$ cat src/rtl/sw_pkg.sv
// Shared constants for the Smith-Waterman sequence loader: default length,
// 2-bit base encoding and the loader state enumeration.
package sw_pkg;

  localparam int LEN_DEF = 256;

  localparam logic [1:0] BASE_A = 2'd0;
  localparam logic [1:0] BASE_C = 2'd1;
  localparam logic [1:0] BASE_G = 2'd2;
  localparam logic [1:0] BASE_T = 2'd3;

  typedef enum logic [1:0] {
    LOAD   = 2'd0,
    STREAM = 2'd1,
    WAIT   = 2'd2
  } state_t;

endpackage

$ cat src/rtl/sw_seq_buf.sv
// LEN x 2-bit sequence storage: one synchronous write port, one asynchronous
// read port. Contents are deliberately not reset.
module sw_seq_buf
  import sw_pkg::*;
#(
  parameter int DEPTH = LEN_DEF,
  parameter int AW    = 8
) (
  input  logic          clk,
  input  logic          we,
  input  logic [AW-1:0] waddr,
  input  logic [1:0]    wdata,
  input  logic [AW-1:0] raddr,
  output logic [1:0]    rdata
);

  logic [1:0] mem [DEPTH];

  always_ff @(posedge clk) begin
    if (we) mem[waddr] <= wdata;
  end

  assign rdata = mem[raddr];

endmodule

$ cat src/rtl/sw_seq_loader.sv
// Loads two ASCII base sequences (S, T) from a host, then streams them
// element-by-element to a Smith-Waterman core and captures its max score.
module sw_seq_loader
  import sw_pkg::*;
#(
  parameter int LEN  = LEN_DEF,
  parameter int MAXW = 12
) (
  input  logic            clk,
  input  logic            reset,
  input  logic            in_valid,
  output logic            in_ready,
  input  logic            in_sel,
  input  logic [7:0]      in_char,
  output logic            sw_valid,
  output logic [1:0]      sw_data_s,
  output logic [1:0]      sw_data_t,
  input  logic            sw_finish,
  input  logic [MAXW-1:0] sw_max,
  output logic [MAXW-1:0] result,
  output logic            result_valid,
  output logic            err
);

  localparam int IDX_W = (LEN > 1) ? $clog2(LEN) : 1;
  localparam int CNT_W = $clog2(LEN) + 1;

  // Returns {legal, code}; only uppercase A/C/G/T are legal.
  function automatic logic [2:0] encode(input logic [7:0] ch);
    case (ch)
      8'h41:   encode = {1'b1, BASE_A};
      8'h43:   encode = {1'b1, BASE_C};
      8'h47:   encode = {1'b1, BASE_G};
      8'h54:   encode = {1'b1, BASE_T};
      default: encode = 3'b000;
    endcase
  endfunction

  state_t           state_q, state_d;
  logic [CNT_W-1:0] cnt_s, cnt_t;
  logic [IDX_W-1:0] idx;
  logic [IDX_W-1:0] rd_addr;
  logic [1:0]       rd_s, rd_t;
  logic [1:0]       enc_code;
  logic             enc_legal;
  logic             s_full, t_full;
  logic             accept, we_s, we_t;
  logic             start_stream, last_elem, finish;
  logic             vld_p1;
  logic [1:0]       data_s_p1, data_t_p1;

  assign {enc_legal, enc_code} = encode(in_char);
  assign s_full = (cnt_s == CNT_W'(LEN));
  assign t_full = (cnt_t == CNT_W'(LEN));

  always_comb begin
    state_d      = state_q;
    in_ready     = 1'b0;
    start_stream = 1'b0;
    last_elem    = 1'b0;
    finish       = 1'b0;
    case (state_q)
      LOAD: begin
        in_ready = in_sel ? !t_full : !s_full;
        if (s_full && t_full) begin
          state_d      = STREAM;
          start_stream = 1'b1;
        end
      end
      STREAM: begin
        if (idx == IDX_W'(LEN - 1)) begin
          state_d   = WAIT;
          last_elem = 1'b1;
        end
      end
      WAIT: begin
        if (sw_finish) begin
          state_d = LOAD;
          finish  = 1'b1;
        end
      end
      default: state_d = LOAD;
    endcase
  end

  // Illegal characters complete the handshake but are never written.
  assign accept = in_valid && in_ready;
  assign we_s   = accept && enc_legal && !in_sel;
  assign we_t   = accept && enc_legal && in_sel;

  // Read one element ahead so the registered output shows element idx.
  assign rd_addr = (state_q == STREAM) ? idx + IDX_W'(1) : '0;

  sw_seq_buf #(.DEPTH(LEN), .AW(IDX_W)) u_buf_s (
    .clk   (clk),
    .we    (we_s),
    .waddr (cnt_s[IDX_W-1:0]),
    .wdata (enc_code),
    .raddr (rd_addr),
    .rdata (rd_s)
  );

  sw_seq_buf #(.DEPTH(LEN), .AW(IDX_W)) u_buf_t (
    .clk   (clk),
    .we    (we_t),
    .waddr (cnt_t[IDX_W-1:0]),
    .wdata (enc_code),
    .raddr (rd_addr),
    .rdata (rd_t)
  );

  always_ff @(posedge clk) begin
    if (reset) state_q <= LOAD;
    else       state_q <= state_d;
  end

  // p1: registered stream outputs, load counters and score capture
  always_ff @(posedge clk) begin
    if (reset) begin
      cnt_s        <= '0;
      cnt_t        <= '0;
      idx          <= '0;
      vld_p1       <= 1'b0;
      data_s_p1    <= 2'b00;
      data_t_p1    <= 2'b00;
      result       <= '0;
      result_valid <= 1'b0;
      err          <= 1'b0;
    end else begin
      if (finish) begin
        cnt_s <= '0;
        cnt_t <= '0;
      end else begin
        if (we_s) cnt_s <= cnt_s + CNT_W'(1);
        if (we_t) cnt_t <= cnt_t + CNT_W'(1);
      end
      if (accept && !enc_legal) err <= 1'b1;
      result_valid <= finish;
      if (finish) result <= sw_max;
      if (start_stream) begin
        vld_p1    <= 1'b1;
        data_s_p1 <= rd_s;
        data_t_p1 <= rd_t;
        idx       <= '0;
      end else if (state_q == STREAM && !last_elem) begin
        vld_p1    <= 1'b1;
        data_s_p1 <= rd_s;
        data_t_p1 <= rd_t;
        idx       <= idx + IDX_W'(1);
      end else begin
        vld_p1    <= 1'b0;
        data_s_p1 <= 2'b00;
        data_t_p1 <= 2'b00;
        idx       <= '0;
      end
    end
  end

  assign sw_valid  = vld_p1;
  assign sw_data_s = data_s_p1;
  assign sw_data_t = data_t_p1;

endmodule
$ cat config.mk
export PLATFORM = asap7
export DESIGN_NAME = sw_seq_loader
export DESIGN_NICKNAME = d
export VERILOG_FILES = /design/src/rtl/sw_pkg.sv /design/src/rtl/sw_seq_buf.sv /design/src/rtl/sw_seq_loader.sv
export SDC_FILE = /design/constraint.sdc
export NUM_CORES = 2
export LEC_CHECK = 0
export ABC_AREA = 1
export BUFFER_PORTS_ARGS = -buffer_cell BUFx2_ASAP7_75t_R
export CAP_MARGIN = 15
export CORE_ASPECT_RATIO = 0.7
export CORE_MARGIN = 1
export CORE_UTILIZATION = 35
export CORNER = BC
export CTS_CLUSTER_DIAMETER = 20
export DETAILED_ROUTE_END_ITERATION = 10
export PLACE_DENSITY = 0.63
export RECOVER_POWER = 25
export SKIP_CTS_REPAIR_TIMING = 1
export SYNTH_ARGS = -nofsm -noshare
export SYNTH_HDL_FRONTEND = slang
export SYNTH_SLANG_ARGS = --single-unit
$ cat constraint.sdc
# times in ps, capacitances in fF
create_clock -name clk -period 690 [get_ports clk]
set_input_delay 138 -clock clk [delete_from_list [all_inputs] [get_ports clk]]
set_output_delay 138 -clock clk [all_outputs]
set_load 1 [all_outputs]
==> results.py <==
metrics = {
    "status": {
        "status": "completed",
    },
    "clocking": {
        "cts_tree": "done",
        "clkLatencyLatePin_ps": 86,
        "clock_path_buffers": 3,
        "cts_buffers": 55,
        "cts_sinks": 1071,
        "path_clk_slew_ps": 14,
        "htree_levels": 2,
        "cts-root-buf": "BUFx16f",
    },
    "global_route": {
        "grtUsagem2_pct": 25.9,
        "grt-ovfl-total": 0,
        "top_usage_layer": "M2",
        "grt_max_degree": 75,
        "grt_pass1_vias": 55900,
        "m4_usage_pct": 2.52,
        "grt_pass1_wl_mm": 34.6,
        "grtUsageTotal_pct": 9.91,
        "m3_usage_pct": 19.0,
    },
    "placement": {
        "hpwl_mm": 14.8,
        "dp.cells": 7345,
        "finalWeightedCongestion": 0.575,
        "port_buffers": 44,
        "place_area_um2": 894,
    },
    "finish": {
        "layout.nets": 6954,
        "layout_common_cells": "OAI21x1, DFFHQNx1, NAND2x1, INVx1, AOI21x1",
        "regArea_um2": 312,
        "fillCellCount": 11600,
        "drive_above_1_share_pct": 8.12,
        "final_common_cell": "OAI21x1",
        "area_delta_synth_final_pct": 1.63,
        "multiInputGateArea_um2": 514,
        "final_cell_area_um2": 924,
        "n_antenna_cell": 0,
        "fin_cells": 7445,
    },
    "synth": {
        "yosys-top-cells-area": "DFFHQNx1, OAI21x1, NAND2x1",
        "synth_top_area_cell": "DFFHQNx1",
        "yosysWarnings": 1,
        "yosysTopAreaCellShare_pct": 34.3,
        "ys_types": 41,
        "yosysSeqAreaShare_pct": 34.3,
        "synth.cell_area_um2": 909,
        "ys_ff_latch": 1071,
        "avgSynthCellArea_um2": 0.125,
        "syn_nets": 7316,
        "synth_cells": 7291,
        "synthArstFlopShare_pct": 0,
        "synth_flop_cell": "DFFHQNx1",
    },
    "floorplan": {
        "die_area_um2": 2810,
        "die_h_um": 44.6,
        "coreArea_um2": 2580,
        "rows": 157,
        "die_w_um": 62.9,
        "start_util_pct": 35.2,
        "ios": 45,
    },
    "route": {
        "routed_wl_mm": 23.9,
        "dr.pass1.iters": 4,
        "post_drt_wl_per_cell_um": 3.21,
        "drc": 0,
        "via_per_inst": 8.64,
        "vias": 64300,
        "first_iter_violations": 1001,
        "ant_nets": 0,
    },
    "timing": {
        "fmax_mhz": 1770,
        "maxSlewHeadroom_pct": 14.4,
        "drv_slew": 0,
        "hold_viol_final": 0,
        "fin_setup_tns_ps": 0,
        "clock_skew_ps": 12.8,
        "rsz0062_at_grt": "no",
        "min_period_ps": 566,
        "finalSetupViolCount": 0,
        "tightestPinTransition_ps": 274,
        "period_share_pct": 82.0,
    },
    "worst_setup_path": {
        "crit_arrival_ps": 635,
        "cp_cell_sequence": "AND2x2 -> AND3x1 -> AND3x1 -> AOI21x1 -> NAND3x2 -> NOR3x1 -> NAND3x1 -> INVx3 -> NAND2x1 -> OAI21x1",
        "crit_family": "simple AND/OR/NAND/NOR gates",
        "crit_slowest_cell": "NAND3x1",
        "cp_slowest_stage_delay_ps": 129,
        "path_common_cell": "AND3x1",
        "cp_max_fo": 26,
        "path_buf_inv": 1,
        "path_class": "reg2reg",
        "start_kind": "register",
        "cp-end-kind": "register",
        "cp_data_required_time_ps": 759,
    },
    "power_and_ir_drop": {
        "power_density_nw_per_um2": 4900,
        "ir_drop_mv": 2.98,
        "total_leakage_power_nw": 623,
    },
    "job": {
        "max_cap_violations": 0,
    },
    "hold_path": {
        "hold_class": "reg2reg",
    },
}
## tightest hold or removal path, delay by kind of cell, from the launching register on
family / cells / cell delay, ps
AOI/OAI and AO/OA: 2 / 11
buffers and inverters: 1 / 8
DFF: 1 / 36
## cell families after synthesis
kind of cell	count (synthesis)	share of synthesized area, %
AND/OR/NAND/NOR	1606	16.6
flip-flops	1071	34.3
AO/OA/AOI/OAI	3216	39.8
buffers and inverters	1385	9.07
XOR/XNOR	13	0.229
## worst paths after layout
kind                            start             endpoint  slack [ps]  depth (start not counted)
setup / recovery             cnt_t[1]   u_buf_t.mem[23][0]         124                         10
setup reg to reg             cnt_t[1]   u_buf_t.mem[23][0]         124                         10
hold / removal    u_buf_s.mem[175][0]  u_buf_s.mem[175][0]          42                          3
hold reg to reg   u_buf_s.mem[175][0]  u_buf_s.mem[175][0]          42                          3
## metal layers
metal	vias to the layer above	routed length [um]
M1	23200	-
M7	-	0
M6	0	9
M3	4105	10900
M2	36800	9900
M5	10	261
M4	229	2810
## cells in the mapped netlist, types with 2 or more instances
cell / instances
AOI211x1: 6
NOR3x1: 6
AOI22x1: 15
OR4x1: 8
INVx3: 6
BUFx3: 64
AO22x1: 13
NAND3x2: 9
XOR2x2: 11
BUFx2: 524
AND2x4: 6
INVx2: 6
NOR3x2: 2
BUFx4: 6
BUFx12f: 9
AOI221x1: 2
NOR2x2: 3
DFFHQNx1: 1071
AND2x2: 54
AO21x1: 459
NAND2x2: 92
AOI21x1: 593
INVx1: 754
OA21x2: 69
BUFx6f: 7
INVx5: 4
OAI21x1: 2058
XNOR2x2: 2
NOR2x1: 556
INVx4: 3
AND3x1: 45
NAND2x1: 802
NAND3x1: 17
OR5x1: 2
## area by class of cell
type / instances / area share (%)
multi-input cells: 4835 / 55.7
flip-flops and latches: 1071 / 33.8
inverters: 773 / 3.73
clock buffers: 83 / 3.13
repair buffers: 193 / 2.01
well taps: 473 / 1.49
clock inverters: 17 / 0.174
## where the power goes
group	switching [mW]	leakage, nW	internal, mW
registers	0.00117	161	2.33
logic	0.0247	431	0.0114
clock network	0.892	30.8	1.27
total	0.918	623	3.61
## sequential cells by signal (all words and copies together), names as in the netlist
signal,count
cnt_s,9
cnt_t,9
err,1
idx,8
result,12
result_valid,1
state_q,2
sw_data_s,2
sw_data_t,2
sw_valid,1
u_buf_s.mem,512
u_buf_t.mem,512
## metrics by stage
step	hold slack (ps)	utilization (%)	setup WS (ps)	power, mW
2_1_floorplan	40.4	-	319	2.45
3_3_place_gp	41.2	34.7	164	2.46
3_5_place_dp	41.8	34.7	158	2.46
4_1_cts	42.2	35.9	178	4.54
5_1_grt	43.2	35.8	111	4.60
6_report	42.2	35.8	124	4.53
No activity file was read; power rests on OpenSTA's default activity.
